File: src/rtl/udp_rec_if.sv
// Streaming bundle between the IP receiver, the UDP stage and the application.
// The slave modport is the UDP stage's view; the master modport drives it.
interface udp_rec_if;
    logic        udpsof;
    logic        udpeof;
    logic        udpvalidin;
    logic [15:0] udpdatain;
    logic        appsof;
    logic        appeof;
    logic        appvalid;
    logic [15:0] appdata;
    logic [15:0] srcport;
    logic        lenerr;
    logic        hdrerr;

    modport slave (
        input  udpsof, udpeof, udpvalidin, udpdatain,
        output appsof, appeof, appvalid, appdata, srcport, lenerr, hdrerr
    );

    modport master (
        output udpsof, udpeof, udpvalidin, udpdatain,
        input  appsof, appeof, appvalid, appdata, srcport, lenerr, hdrerr
    );
endinterface

File: src/rtl/udp_rec.sv
// UDP receive stage: strips the 8-byte header, filters on destination port and
// forwards the payload with one cycle of latency plus length/header error pulses.
module udp_rec #(
    parameter logic [15:0] PORT   = 16'h0000,
    parameter logic [15:0] MINLEN = 16'd8
) (
    input  logic      clock,
    input  logic      reset,
    udp_rec_if.slave  bus
);
    typedef enum logic [2:0] {
        IDLE, SRC, DST, LEN, CSUM, PAYLOAD, DROP
    } state_t;

    state_t      state;
    logic [15:0] srcreg;
    logic [15:0] expected;
    logic [15:0] cnt;

    logic        appsof_p1;
    logic        appeof_p1;
    logic        vld_p1;
    logic [15:0] appdata_p1;
    logic [15:0] srcport_p1;
    logic        lenerr_p1;
    logic        hdrerr_p1;

    logic [15:0] word;
    logic        portmiss;
    assign word     = bus.udpdatain;
    assign portmiss = (PORT != 16'h0000) && (word != PORT);

    function automatic logic [15:0] sat_inc(input logic [15:0] v);
        return (v == 16'hFFFF) ? v : v + 16'd1;
    endfunction

    // Payload words expected for a length field; word-7 cannot wrap once word >= 8.
    function automatic logic [15:0] len_to_words(input logic [15:0] len);
        return (len < 16'd8) ? 16'd0 : ((len - 16'd7) >> 1);
    endfunction

    // Stage p0 -> p1: parse the incoming word and register the app outputs.
    always_ff @(posedge clock or negedge reset) begin
        if (!reset) begin
            state      <= IDLE;
            srcreg     <= 16'd0;
            expected   <= 16'd0;
            cnt        <= 16'd0;
            appsof_p1  <= 1'b0;
            appeof_p1  <= 1'b0;
            vld_p1     <= 1'b0;
            appdata_p1 <= 16'd0;
            srcport_p1 <= 16'd0;
            lenerr_p1  <= 1'b0;
            hdrerr_p1  <= 1'b0;
        end else begin
            appsof_p1 <= 1'b0;
            appeof_p1 <= 1'b0;
            vld_p1    <= 1'b0;
            lenerr_p1 <= 1'b0;
            hdrerr_p1 <= 1'b0;
            if (bus.udpvalidin) begin
                if (bus.udpsof) begin
                    if (bus.udpeof) begin
                        hdrerr_p1 <= 1'b1;
                        state     <= IDLE;
                    end else begin
                        srcreg    <= word;
                        state     <= DST;
                        hdrerr_p1 <= (state == PAYLOAD);
                    end
                end else begin
                    case (state)
                        DST: begin
                            if (bus.udpeof) begin
                                hdrerr_p1 <= !portmiss;
                                state     <= IDLE;
                            end else begin
                                state <= portmiss ? DROP : LEN;
                            end
                        end
                        LEN: begin
                            if (bus.udpeof) begin
                                hdrerr_p1 <= 1'b1;
                                state     <= IDLE;
                            end else if (word < MINLEN) begin
                                hdrerr_p1 <= 1'b1;
                                state     <= DROP;
                            end else begin
                                expected <= len_to_words(word);
                                state    <= CSUM;
                            end
                        end
                        CSUM: begin
                            cnt <= 16'd0;
                            if (bus.udpeof) begin
                                hdrerr_p1 <= 1'b1;
                                state     <= IDLE;
                            end else begin
                                state <= PAYLOAD;
                            end
                        end
                        PAYLOAD: begin
                            vld_p1     <= 1'b1;
                            appdata_p1 <= word;
                            appsof_p1  <= (cnt == 16'd0);
                            if (cnt == 16'd0)
                                srcport_p1 <= srcreg;
                            cnt <= sat_inc(cnt);
                            if (bus.udpeof) begin
                                appeof_p1 <= 1'b1;
                                lenerr_p1 <= (({1'b0, cnt} + 17'd1) != {1'b0, expected});
                                state     <= IDLE;
                            end
                        end
                        DROP: begin
                            if (bus.udpeof)
                                state <= IDLE;
                        end
                        default: state <= IDLE;
                    endcase
                end
            end
        end
    end

    assign bus.appsof   = appsof_p1;
    assign bus.appeof   = appeof_p1;
    assign bus.appvalid = vld_p1;
    assign bus.appdata  = appdata_p1;
    assign bus.srcport  = srcport_p1;
    assign bus.lenerr   = lenerr_p1;
    assign bus.hdrerr   = hdrerr_p1;
endmodule

File: src/flat_wrapper.sv
// flat-port wrapper written by rule: the top's interface ports become plain ports
module udp_rec_flat 
#(
    parameter logic [15:0] PORT   = 16'h0000,
    parameter logic [15:0] MINLEN = 16'd8
)
  (clock, reset, bus_udpsof, bus_udpeof, bus_udpvalidin, bus_udpdatain, bus_appsof, bus_appeof, bus_appvalid, bus_appdata, bus_srcport, bus_lenerr, bus_hdrerr);
  udp_rec_if bus_i ();
  input  logic clock;
  input  logic reset;
  input wire logic [$bits(bus_i.udpsof)-1:0] bus_udpsof;
  input wire logic [$bits(bus_i.udpeof)-1:0] bus_udpeof;
  input wire logic [$bits(bus_i.udpvalidin)-1:0] bus_udpvalidin;
  input wire logic [$bits(bus_i.udpdatain)-1:0] bus_udpdatain;
  output wire logic [$bits(bus_i.appsof)-1:0] bus_appsof;
  output wire logic [$bits(bus_i.appeof)-1:0] bus_appeof;
  output wire logic [$bits(bus_i.appvalid)-1:0] bus_appvalid;
  output wire logic [$bits(bus_i.appdata)-1:0] bus_appdata;
  output wire logic [$bits(bus_i.srcport)-1:0] bus_srcport;
  output wire logic [$bits(bus_i.lenerr)-1:0] bus_lenerr;
  output wire logic [$bits(bus_i.hdrerr)-1:0] bus_hdrerr;
  assign bus_i.udpsof = bus_udpsof;
  assign bus_i.udpeof = bus_udpeof;
  assign bus_i.udpvalidin = bus_udpvalidin;
  assign bus_i.udpdatain = bus_udpdatain;
  assign bus_appsof = bus_i.appsof;
  assign bus_appeof = bus_i.appeof;
  assign bus_appvalid = bus_i.appvalid;
  assign bus_appdata = bus_i.appdata;
  assign bus_srcport = bus_i.srcport;
  assign bus_lenerr = bus_i.lenerr;
  assign bus_hdrerr = bus_i.hdrerr;
  udp_rec #(.PORT(PORT), .MINLEN(MINLEN)) u_core (.clock(clock), .reset(reset), .bus(bus_i));
endmodule
File: config.mk
export PLATFORM = asap7
export DESIGN_NAME = udp_rec_flat
export DESIGN_NICKNAME = d
export VERILOG_FILES = /design/src/rtl/udp_rec_if.sv /design/src/rtl/udp_rec.sv /design/src/flat_wrapper.sv
export SDC_FILE = /design/constraint.sdc
export NUM_CORES = 1
export LEC_CHECK = 0
export BUFFER_PORTS_ARGS = -buffer_cell BUFx2_ASAP7_75t_R
export CORE_MARGIN = 1
export CORE_UTILIZATION = 60
export CORNER = BC
export CTS_BUF_LIST = BUFx2_ASAP7_75t_R
export DETAILED_ROUTE_END_ITERATION = 10
export HOLD_SLACK_MARGIN = 2.0
export PLACE_DENSITY = 0.8
export SLEW_MARGIN = 20
export SYNTH_ARGS = -nofsm -noshare
export SYNTH_HDL_FRONTEND = slang
export SYNTH_SLANG_ARGS = --single-unit
File: constraint.sdc
# times in ps, capacitances in fF
create_clock -name clock -period 295 [get_ports clock]
set_input_delay 14.75 -clock clock [delete_from_list [all_inputs] [get_ports clock]]
set_output_delay 14.75 -clock clock [all_outputs]
set_load 5 [all_outputs]
# Word-level counts from Yosys, hierarchy flattened
# Cells that the tools add are included.
# word_totals
regBits	87
latchBits	0
mem_bits_rw	0
romBits	0
input_bits	21
output_inout_bits	37
wordCells	67
n_memories	0
# op_classes
n_addsub	3
mul	0
div	0
n_lt_le_gt_ge	1
eq_ne	9
n_shift	0
mux	30
bitwise	3
reduce_logical	10
# op_table
operator	count
one-hot mux 16 bit (2 select lines)	1
2-to-1 mux 1 bit	19
adder 16 x 1 -> 17 bit, second input constant	1
!= test 17 x 15 -> 1 bit	1
adder 16 x 1 -> 16 bit, second input constant	1
== test 16 bit, second input constant	1
logical NOT 16 bit	1
< comparator 16 x 4 -> 1 bit, second input constant	1
2-to-1 mux 16 bit	1
subtractor 16 x 3 -> 16 bit, second input constant	1
2-to-1 mux 3 bit	4
one-hot mux 3 bit (4 select lines)	1
== test 3 bit, second input constant	3
AND reduction 4 bit	2
== test 3 x 2 -> 1 bit, second input constant	2
2-to-1 mux 2 bit	3
AND reduction 3 bit	2
AND reduction 5 bit	1
OR reduction 2 bit	2
!= test 3 x 1 -> 1 bit, second input constant	1
NOT 1 bit	3
!= test 2 bit, second input constant	1
one-hot mux 1 bit (2 select lines)	1
AND reduction 2 bit	1
nonzero test 2 bit	1

# Depth between registers and ports, before layout
# Gate-level depths: netlist of the first run.
# depth
ltp_word	6
ltp_mapped	9
ltp_nobuf	6

# Least setup slack after synthesis of the first run
# Ideal clock, no wire load.
# synth_timing
path_kind	reg2reg
startpoint	reg u_core.cnt[2]
endpoint	reg u_core.cnt[12]
setup_ps	14.7
arrival_ps	244.7
required_ps	280.3
path_slack_ps	35.6
path_stages_with_launch	8
path_buffers	1
period_less_slack_ps	259.4
path_cell_list	DFFASRHQNx1 OR4x1 OR4x2 OR4x2 OAI21x1 BUFx6f AO21x1 OA21x2
# synth_between
elab_chain_cells	3
# synth_lines
item	line	text
from (decl)	udp_rec.sv:18	logic [15:0] cnt;
from (signal assigned)	udp_rec.sv:109	cnt <= sat_inc(cnt);
adder 16 x 1 -> 16 bit / == test 16 bit (equally long branches)	udp_rec.sv:34	return (v == 16'hFFFF) ? v : v + 16'd1;
2-to-1 mux 16 bit / != test 2 bit (equally long branches)	-	
one-hot mux 16 bit (2 select lines) / AND reduction 4 bit (equally long branches)	-	
# Parallel ways exist; a longest one is shown, timed or not. The select of a mux whose other input is x is not followed.
# A chain may end at the register's enable or synchronous reset.

# Worst setup path in the final report of the first run
# layout_timing
startpoint	reg u_core.cnt[4]
endpoint	reg u_core.cnt[14]
# The elaborated chain is that of the path after synthesis.

==> results of run 1 <==
tightest hold or removal path, stage by stage:
cell,delay (ps)
BUFx2,10
BUFx2,16
AND2x2,17
AO21x1,12
final cells by class:
type | count | area, um2 | area share
tap | 78 | 2.27 | 0.0273
sequential | 87 | 33.0 | 0.395
tie | 87 | 3.81 | 0.0456
timing repair buffer | 129 | 9.71 | 0.116
multi-input combinational | 301 | 30.7 | 0.368
clock inverter | 7 | 0.802 | 0.00961
clock buffer | 9 | 0.656 | 0.00787
inverter | 56 | 2.45 | 0.0294
registers in the layout (all words and copies together), names as in the netlist, 3 cells and up:
name                cells
u_core.state            3
u_core.srcreg          16
u_core.cnt             16
u_core.bus.appdata     16
u_core.expected        15
u_core.bus.srcport     16
timing repair:
| item | CTS | global route |
|---|---|---|
| resized for setup | 0 | 0 |
| setup endpoints to repair | 0 | 0 |
| setup buffers | 0 | 0 |
| hold buffers | 50 | 5 |
| hold endpoints to repair | 140 | 14 |
cell families after synthesis:
family / Yosys count / synth area share
other: 1 / 0.000640
xor gates and xnor gates: 28 / 0.0657
DFF: 87 / 0.482
and+or+nand+nor: 144 / 0.193
buffers and inverters: 83 / 0.0674
AOI/OAI and AO/OA: 129 / 0.191
cell usage in the layout (no fill, tap or decap), drive strengths merged:
cell type  count
OAI21         18
OA211          3
OR2           12
XOR2           2
OA222          1
OR3           14
NOR2          25
TIEHI         87
INV           62
AND4           9
NOR3           1
AND2          22
AOI22          3
AOI211         1
BUF          138
OR4            9
NAND2         29
OA21          38
XNOR2         26
AO21          57
AOI21          5
AND3          17
AO221          1
NAND3          1
AND5           3
OR5            2
CKINVDC        1
AO32           2
DFFASRHQN     87
metrics by stage:
step | std cells | power (uW) | util
6_report | 754 | 847 | 0.745
2_1_floorplan | 558 | 568 | -
3_3_place_gp | 683 | 606 | 0.696
4_1_cts | 749 | 842 | 0.741
5_1_grt | 754 | 872 | 0.745
3_5_place_dp | 683 | 609 | 0.696
power groups by stage:
stage | registers (uW) | clock network (uW) | logic [uW]
floorplan | 395 | 0 | 173
global placement | 402 | 0 | 204
detailed placement | 403 | 0 | 207
CTS | 393 | 226 | 223
global route | 395 | 240 | 236
finish | 393 | 226 | 227
worst paths after layout:
kind / slack (ps) / to / startpoint / depth (start not counted)
max: 18 / u_core.cnt[14] / u_core.cnt[4] / 6
min: 5 / u_core.bus.appdata[14] / bus_udpdatain[14] / 4
max reg2reg: 18 / u_core.cnt[14] / u_core.cnt[4] / 6
min reg2reg: 42 / u_core.expected[12] / u_core.expected[12] / 1
max in group asynchronous: 239 / u_core.expected[14] / reset / 5
min in group asynchronous: 8 / u_core.bus.srcport[15] / reset / 5
layer usage:
layer	up-vias	track usage
M1	1875	-
M2	2742	0.244
M3	337	0.212
M4	48	0.0248
M5	2	0.0289
M6	0	0
M7	-	0
==> impl_metrics.json, run 1 <==
{
  "h-tree-depth": 3,
  "grt_max_degree": 88,
  "synthCells": 472,
  "wl_m4_um": 162,
  "layout-drive-gt1-share": 0.371,
  "pwr-share-comb": 0.268,
  "worstSkewPairLatency_ps": 50,
  "maxSlewHeadroom": 0.595,
  "fin_ws_ps": 17.6,
  "die-height_um": 12.7,
  "rsz0062_at_grt": "false",
  "vdd_drop_max_mv": 5.43,
  "cp.required_ps": 332,
  "setup_violations": 0,
  "p_clk_frac": 0.267,
  "post-route-min-period_ps": 277,
  "arrival_ps": 315,
  "p_sw_frac": 0.360,
  "synth_top_area_share": 0.482,
  "fp.dieArea_um2": 161,
  "end_kind": "flop",
  "cp_slowest_stage_delay_ps": 60,
  "holdWs_ps": 4.60,
  "critical_path_class": "reg -> reg",
  "cts_sinks": 87,
  "path_max_fanout": 16,
  "status": "finished clean",
  "ios": 58,
  "cts_tree": "built",
  "wl_per_cell_um": 1.82,
  "fin_crit_sh": 0.940,
  "postPlaceCellArea_um2": 77.9,
  "slew_viol_final": 0,
  "fin_area_um2": 83.4,
  "vias": 5004,
  "cts.clk_slew.worst_paths_ps": 34,
  "critPathLaunchType": "flop",
  "cp_num_buf_inv": 0,
  "root_buffer": "BUFx2",
  "ys_seq_area_frac": 0.482,
  "finClkSkew_ps": 4.96,
  "drtPass1Iterations": 4,
  "finalHoldViolCount": 0,
  "antenna_left": 0,
  "dp.final_hpwl_um": 964,
  "num_rows": 39,
  "drt-vias-per-instance": 6.64,
  "crit_path_frequent_cell": "OR4x2",
  "dr.max_layer_used": "M6",
  "pwr-share-seq": 0.465,
  "yosys_warnings": 1,
  "yosys.cell_count.top_type": "DFFASRHQNx1",
  "synth_seq_cells": 87,
  "synth_common_cells": "DFFASRHQNx1 (87), AO21x1 (57), INVx1 (56), OA21x2 (38), NAND2x1 (29)",
  "crit_family": "simple AND/OR/NAND/NOR gates",
  "finalSetupTns_ps": 0,
  "synthesis.area_um2": 68.4,
  "grt_overflow_total": 0,
  "synth_area_leaders": "DFFASRHQNx1 (48%), AO21x1 (7.3%), XNOR2x2 (6.1%)",
  "place_ws_ps": 23.7,
  "max_cap_viol_count": 0,
  "layout.nets": 692,
  "grt_use_total": 0.104,
  "diodes": 0,
  "min_path_type": "in -> reg",
  "synth_area_leader_cell": "DFFASRHQNx1",
  "ys.flop_type": "DFFASRHQNx1",
  "p_int_uw": 542,
  "syn2layout_area_growth_pct": 22.0,
  "start_util": 0.610,
  "worst_pin_slew_ps": 130,
  "fillerInstances": 549,
  "core_um2": 112,
  "port-buffer-count": 57,
  "power_density_nw_per_um2": 10100,
  "drcViolationCount": 0,
  "m3_wirelength_um": 715,
  "wirelength_mm": 1.38,
  "cts_made_buffers": 9,
  "critical_path.cell_chain": "OR4x1, OR4x2, OR4x2, OAI21x1, AO21x1, OA21x2",
  "fmax_mhz": 3600,
  "cts_buffer_depth": 2,
  "grt_pass1_vias": 4530,
  "first_iter_violations": 173,
  "critPathSlowestCell": "DFFASRHQNx1",
  "die_x_um": 12.7,
  "grt_pass1_wl_mm": 2.19,
  "synth_area_per_cell_um2": 0.145,
  "synth_cell_types": 32,
  "p_switching_uw": 304,
  "place_congestion": 0.578,
  "synthArstFlopShare": 1.00,
  "wl_m2_um": 461,
  "p_leak_uw": 0.0459
}
Note: power is estimated with default switching activity, not from simulation.
==> inputs of run 2 (changes only) <==
- CTS_CLUSTER_SIZE: unset -> 8
- PLACE_DENSITY: 0.8 -> unset
- PLACE_DENSITY_LB_ADDON: unset -> 0.1
==> run 2 against run 1 <==
  * The flow now finishes with violations (hold timing)
  * Global-route usage hardly changed
  * Non-clock buffer count fell by 7
  * Sequential share of layout area rose by 0.40 points
  * Core utilization down 0.74 points
  * Maximum frequency is 2.3% higher
  * Critical endpoint is now u_core.cnt[4]
==> impl_metrics.json, run 2 (synthesis results as in run 1) <==
{
  "cts.clk_slew.worst_paths_ps": 32,
  "worst_pin_slew_ps": 172,
  "end_kind": "flop",
  "rr_endpoint": "u_core.cnt[4]",
  "first_iter_violations": 128,
  "critPathLaunchType": "flop",
  "fin_crit_sh": 0.919,
  "vias": 5052,
  "place_congestion": 0.569,
  "reg2reg_depth": 6,
  "drtPass1Iterations": 4,
  "grt_pass1_vias": 4482,
  "grt_use_total": 0.104,
  "core_um2": 112,
  "m3_wirelength_um": 686,
  "critical_path_class": "reg -> reg",
  "wirelength_mm": 1.36,
  "diodes": 0,
  "drcViolationCount": 0,
  "path_max_fanout": 16,
  "holdWs_ps": -10.3,
  "violations": "hold timing",
  "cts_setup_buffers": 0,
  "cts_buffer_depth": 2,
  "cts_sinks": 87,
  "status": "finished with violations",
  "port-buffer-count": 57,
  "grt_max_degree": 88,
  "ios": 58,
  "wl_m2_um": 474,
  "grt_pass1_wl_mm": 2.18,
  "antenna_left": 0,
  "r2r-start": "u_core.cnt[11]",
  "max_cap_viol_count": 0,
  "finalSetupTns_ps": 0,
  "h-tree-depth": 3,
  "layout-drive-gt1-share": 0.363,
  "num_rows": 39,
  "layout.nets": 685,
  "dp.final_hpwl_um": 956,
  "fmax_mhz": 3690,
  "rsz0062_at_grt": "false",
  "p_leak_uw": 0.0456,
  "maxSlewHeadroom": 0.461,
  "cts_made_buffers": 9,
  "finClkSkew_ps": 5.51,
  "root_buffer": "BUFx2",
  "ff2ff_setup_slack_ps": 24,
  "slew_viol_final": 0,
  "arrival_ps": 307,
  "fillerInstances": 572,
  "cp.required_ps": 331,
  "vdd_drop_max_mv": 4.93,
  "drt-vias-per-instance": 6.78,
  "min_path_type": "in -> async",
  "finalHoldViolCount": 6,
  "post-route-min-period_ps": 271,
  "layout_commonest_cell": "BUFx2",
  "die-height_um": 12.7,
  "worstSkewPairLatency_ps": 50,
  "grt_overflow_total": 0,
  "cts_tree": "built",
  "wl_m4_um": 167,
  "start_util": 0.610,
  "syn2layout_area_growth_pct": 20.8,
  "die_x_um": 12.7,
  "fp.dieArea_um2": 161,
  "power_density_nw_per_um2": 10000,
  "layoutNonFillerInstCount": 745,
  "layout_common_cells": "BUFx2 (114), DFFASRHQNx1 (87), TIEHIx1 (87)",
  "setup_violations": 0,
  "wl_per_cell_um": 1.83,
  "dpl.cell_count": 683
}
==> run 2: cell count changes in the layout (fill, tap and decap cells not counted) <==
| cell | previous run | this run |
|---|---|---|
| BUFx2 | 121 | 114 |
| INVx3 | 0 | 1 |
| BUFx6f | 1 | 2 |
| BUFx3 | 16 | 15 |
| CKINVDCx5p33 | 1 | 0 |
| INVx5 | 1 | 2 |
| INVx2 | 2 | 1 |
| INVx4 | 3 | 1 |
==> run 2: layer usage <==
metal  share of wire  vias to the layer above  track usage
M7                 0                        -            0
M6                 0                        0            0
M5             0.026                        0       0.0236
M4              0.12                       50       0.0317
M3              0.50                      382        0.209
M2              0.35                     2761        0.247
M1                 -                     1859            -
==> run 2: layout make-up <==
type | instances | area, um2 | share of cell area
Clock buffer | 9 | 0.656 | 0.00794
Clock inverter | 5 | 0.423 | 0.00512
Inverter | 56 | 2.45 | 0.0297
Multi-Input combinational cell | 301 | 30.7 | 0.372
Sequential cell | 87 | 33.0 | 0.399
Tap cell | 78 | 2.27 | 0.0275
Tie cell | 87 | 3.81 | 0.0461
Timing Repair Buffer | 122 | 9.26 | 0.112
==> run 2: critical path, cell delays in order, from the launching register on <==
cell         delay (ps)
DFFASRHQNx1          60
OR4x1                33
OR4x2                40
OR4x2                43
OAI21x1              42
AO21x1               20
AO32x1               19
==> run 2: metrics by stage <==
step                area (um2)  total power (uW)  utilization  hold slack, ps  setup slack, ps
CTS                       82.4               822        0.735            3.18             27.0
detailed placement        78.0               608        0.696            32.9             32.0
global placement          78.0               606        0.696            32.1             36.3
floorplan                 72.1               568            -           -2.15             35.6
finish                    82.6               826        0.737           -10.3             23.8
global route              82.6               849        0.737         -0.0668             17.5
==> run 2: worst max-delay path by stage <==
stage / start / to / slack, ps / cells after the start
floorplan: u_core.cnt[2] / u_core.cnt[12] / 36 / 7
global placement: u_core.cnt[11] / u_core.cnt[4] / 36 / 6
detailed placement: u_core.cnt[11] / u_core.cnt[4] / 32 / 6
CTS: u_core.cnt[11] / u_core.cnt[4] / 27 / 6
global route: u_core.cnt[11] / u_core.cnt[4] / 17 / 6
finish: u_core.cnt[11] / u_core.cnt[4] / 24 / 6
==> run 2: timing repair <==
item | CTS | global route
hold endpoints to repair | 136 | 3
hold buffers | 45 | 3
gates resized for setup | 0 | 0
==> run 2: report_power, final <==
group          total, uW  switching [uW]  leakage [uW]  internal, uW
Combinational        222            98.2        0.0353           124
Clock                210             158      0.000701          52.6
Sequential           394            35.4       0.00963           358
Total                826             291        0.0456           534
==> inputs of run 3 (changes only) <==
- REMOVE_ABC_BUFFERS: unset -> 1
==> run 3 against run 2 <==
  * The run now ends clean
  * Clock power rose by 3%
  * Critical path type unchanged
  * Non-clock buffer count rose by 10
  * Critical endpoint is now u_core.cnt[14]
  * Via count fell by 2.2%
==> impl_metrics.json, run 3 (synthesis results as in run 1) <==
{
  "drtPass1Iterations": 3,
  "layout.nets": 695,
  "worstSkewPairLatency_ps": 49,
  "finClkSkew_ps": 4.55,
  "wirelength_mm": 1.32,
  "pwr-share-seq": 0.469,
  "die_x_um": 12.7,
  "root_buffer": "BUFx2",
  "power_density_nw_per_um2": 9980,
  "cp.required_ps": 331,
  "final-seq-area_um2": 33.0,
  "rr_endpoint": "u_core.cnt[14]",
  "layoutNonFillerInstCount": 757,
  "vias": 4943,
  "rsz0062_at_grt": "false",
  "reg2reg_depth": 6,
  "syn2layout_area_growth_pct": 22.2,
  "layout_commonest_cell": "BUFx2",
  "r2r-start": "u_core.cnt[4]",
  "pwr-share-comb": 0.272,
  "path_max_fanout": 16,
  "setup_violations": 0,
  "antenna_left": 0,
  "drt-vias-per-instance": 6.53,
  "diodes": 0,
  "fillerInstances": 557,
  "cts_setup_buffers": 0,
  "dp.final_hpwl_um": 911,
  "status": "finished clean",
  "grt_use_total": 0.101,
  "critical_path_class": "reg -> reg",
  "vdd_drop_max_mv": 5.28,
  "postPlaceCellArea_um2": 78.2,
  "p_int_uw": 545,
  "h-tree-depth": 3,
  "cts_buffer_depth": 2,
  "dpl.cell_count": 685,
  "grt_pass1_wl_mm": 2.17,
  "p_clk_frac": 0.259,
  "finalHoldViolCount": 0,
  "drcViolationCount": 0,
  "cts.clk_slew.worst_paths_ps": 30,
  "post-route-min-period_ps": 280,
  "fp.dieArea_um2": 161,
  "fin_area_um2": 83.5,
  "cts_tree": "built",
  "cts_sinks": 87,
  "cp_slowest_stage_delay_ps": 60,
  "critPathLaunchType": "flop",
  "p_switching_uw": 288,
  "maxSlewHeadroom": 0.434,
  "grt_pass1_vias": 4606,
  "critical_path.cell_chain": "OR4x1, OR4x2, OR4x2, OAI21x1, AO21x1, OA21x2",
  "ff2ff_setup_slack_ps": 15,
  "ios": 58,
  "layout_common_cells": "BUFx2 (124), DFFASRHQNx1 (87), TIEHIx1 (87)",
  "core_um2": 112,
  "grt_overflow_total": 0,
  "slew_viol_final": 0,
  "start_util": 0.610,
  "fmax_mhz": 3570,
  "layout-drive-gt1-share": 0.374,
  "worst_pin_slew_ps": 181,
  "p_sw_frac": 0.346,
  "wl_per_cell_um": 1.75,
  "cts_made_buffers": 9,
  "min_path_type": "in -> async",
  "grt_max_degree": 88,
  "crit_path_frequent_cell": "OR4x2",
  "fin_crit_sh": 0.951,
  "critPathSlowestCell": "DFFASRHQNx1",
  "multi_input_area_um2": 30.7,
  "port-buffer-count": 57,
  "p_leak_uw": 0.0463,
  "die-height_um": 12.7,
  "num_rows": 39,
  "max_cap_viol_count": 0,
  "first_iter_violations": 80,
  "place_congestion": 0.543,
  "end_kind": "flop",
  "cts_resized": 0,
  "arrival_ps": 317
}
run 3: metrics by stage:
stage	worst slack (ps)	util	hold WS [ps]	total power, uW	setup TNS, ps
2_1_floorplan	-45.1	-	-2.15	561	-744
3_3_place_gp	25.5	0.698	32.1	606	0
3_5_place_dp	20.9	0.698	32.4	608	0
4_1_cts	17.1	0.739	2.03	832	0
5_1_grt	4.17	0.746	1.08	861	0
6_report	14.6	0.746	4.35	833	0
run 3: area by class of cell:
class,instances,area share
sequential,87,0.395
multi-input combinational,301,0.368
timing repair buffer,132,0.121
tie,87,0.0456
inverter,56,0.0293
tap,78,0.0272
clock buffer,11,0.00960
clock inverter,5,0.00489
run 3: worst max path at each step:
stage,end,depth (start not counted),startpoint,slack (ps)
final,u_core.cnt[14],6,u_core.cnt[4],15
after global routing,u_core.cnt[10],6,u_core.cnt[4],4
after CTS,u_core.cnt[9],6,u_core.cnt[4],17
after detailed placement,u_core.cnt[4],6,u_core.cnt[4],21
after global placement,u_core.cnt[4],6,u_core.cnt[4],26
after floorplan,u_core.bus.srcport[0],5,u_core.state[0],-45
run 3: power by group through the flow:
stage / registers [uW] / clock network (uW) / logic, uW
floorplan: 406 / 0 / 155
global placement: 400 / 0 / 206
detailed placement: 401 / 0 / 208
CTS: 391 / 219 / 222
global route: 393 / 232 / 236
finish: 391 / 216 / 226
run 3: repair_timing:
action,in CTS,in global routing
endpoints found under the setup margin,0,0
endpoints found under the hold margin,140,17
hold buffers,45,11
run 3: per-layer routing:
layer / GRT usage / wire length, um / up-vias
M1: - / - / 1881
M2: 0.228 / 452 / 2704
M3: 0.212 / 694 / 313
M4: 0.0245 / 137 / 45
M5: 0.0330 / 35 / 0
M6: 0 / 0 / 0
M7: 0 / 0 / -
run 3: worst max-delay path: cells and delay by family, from the launching register on:
kind	cells	cell delay, ps
flip-flops	1	60
AO/OA/AOI/OAI	3	76
AND/OR/NAND/NOR	3	125
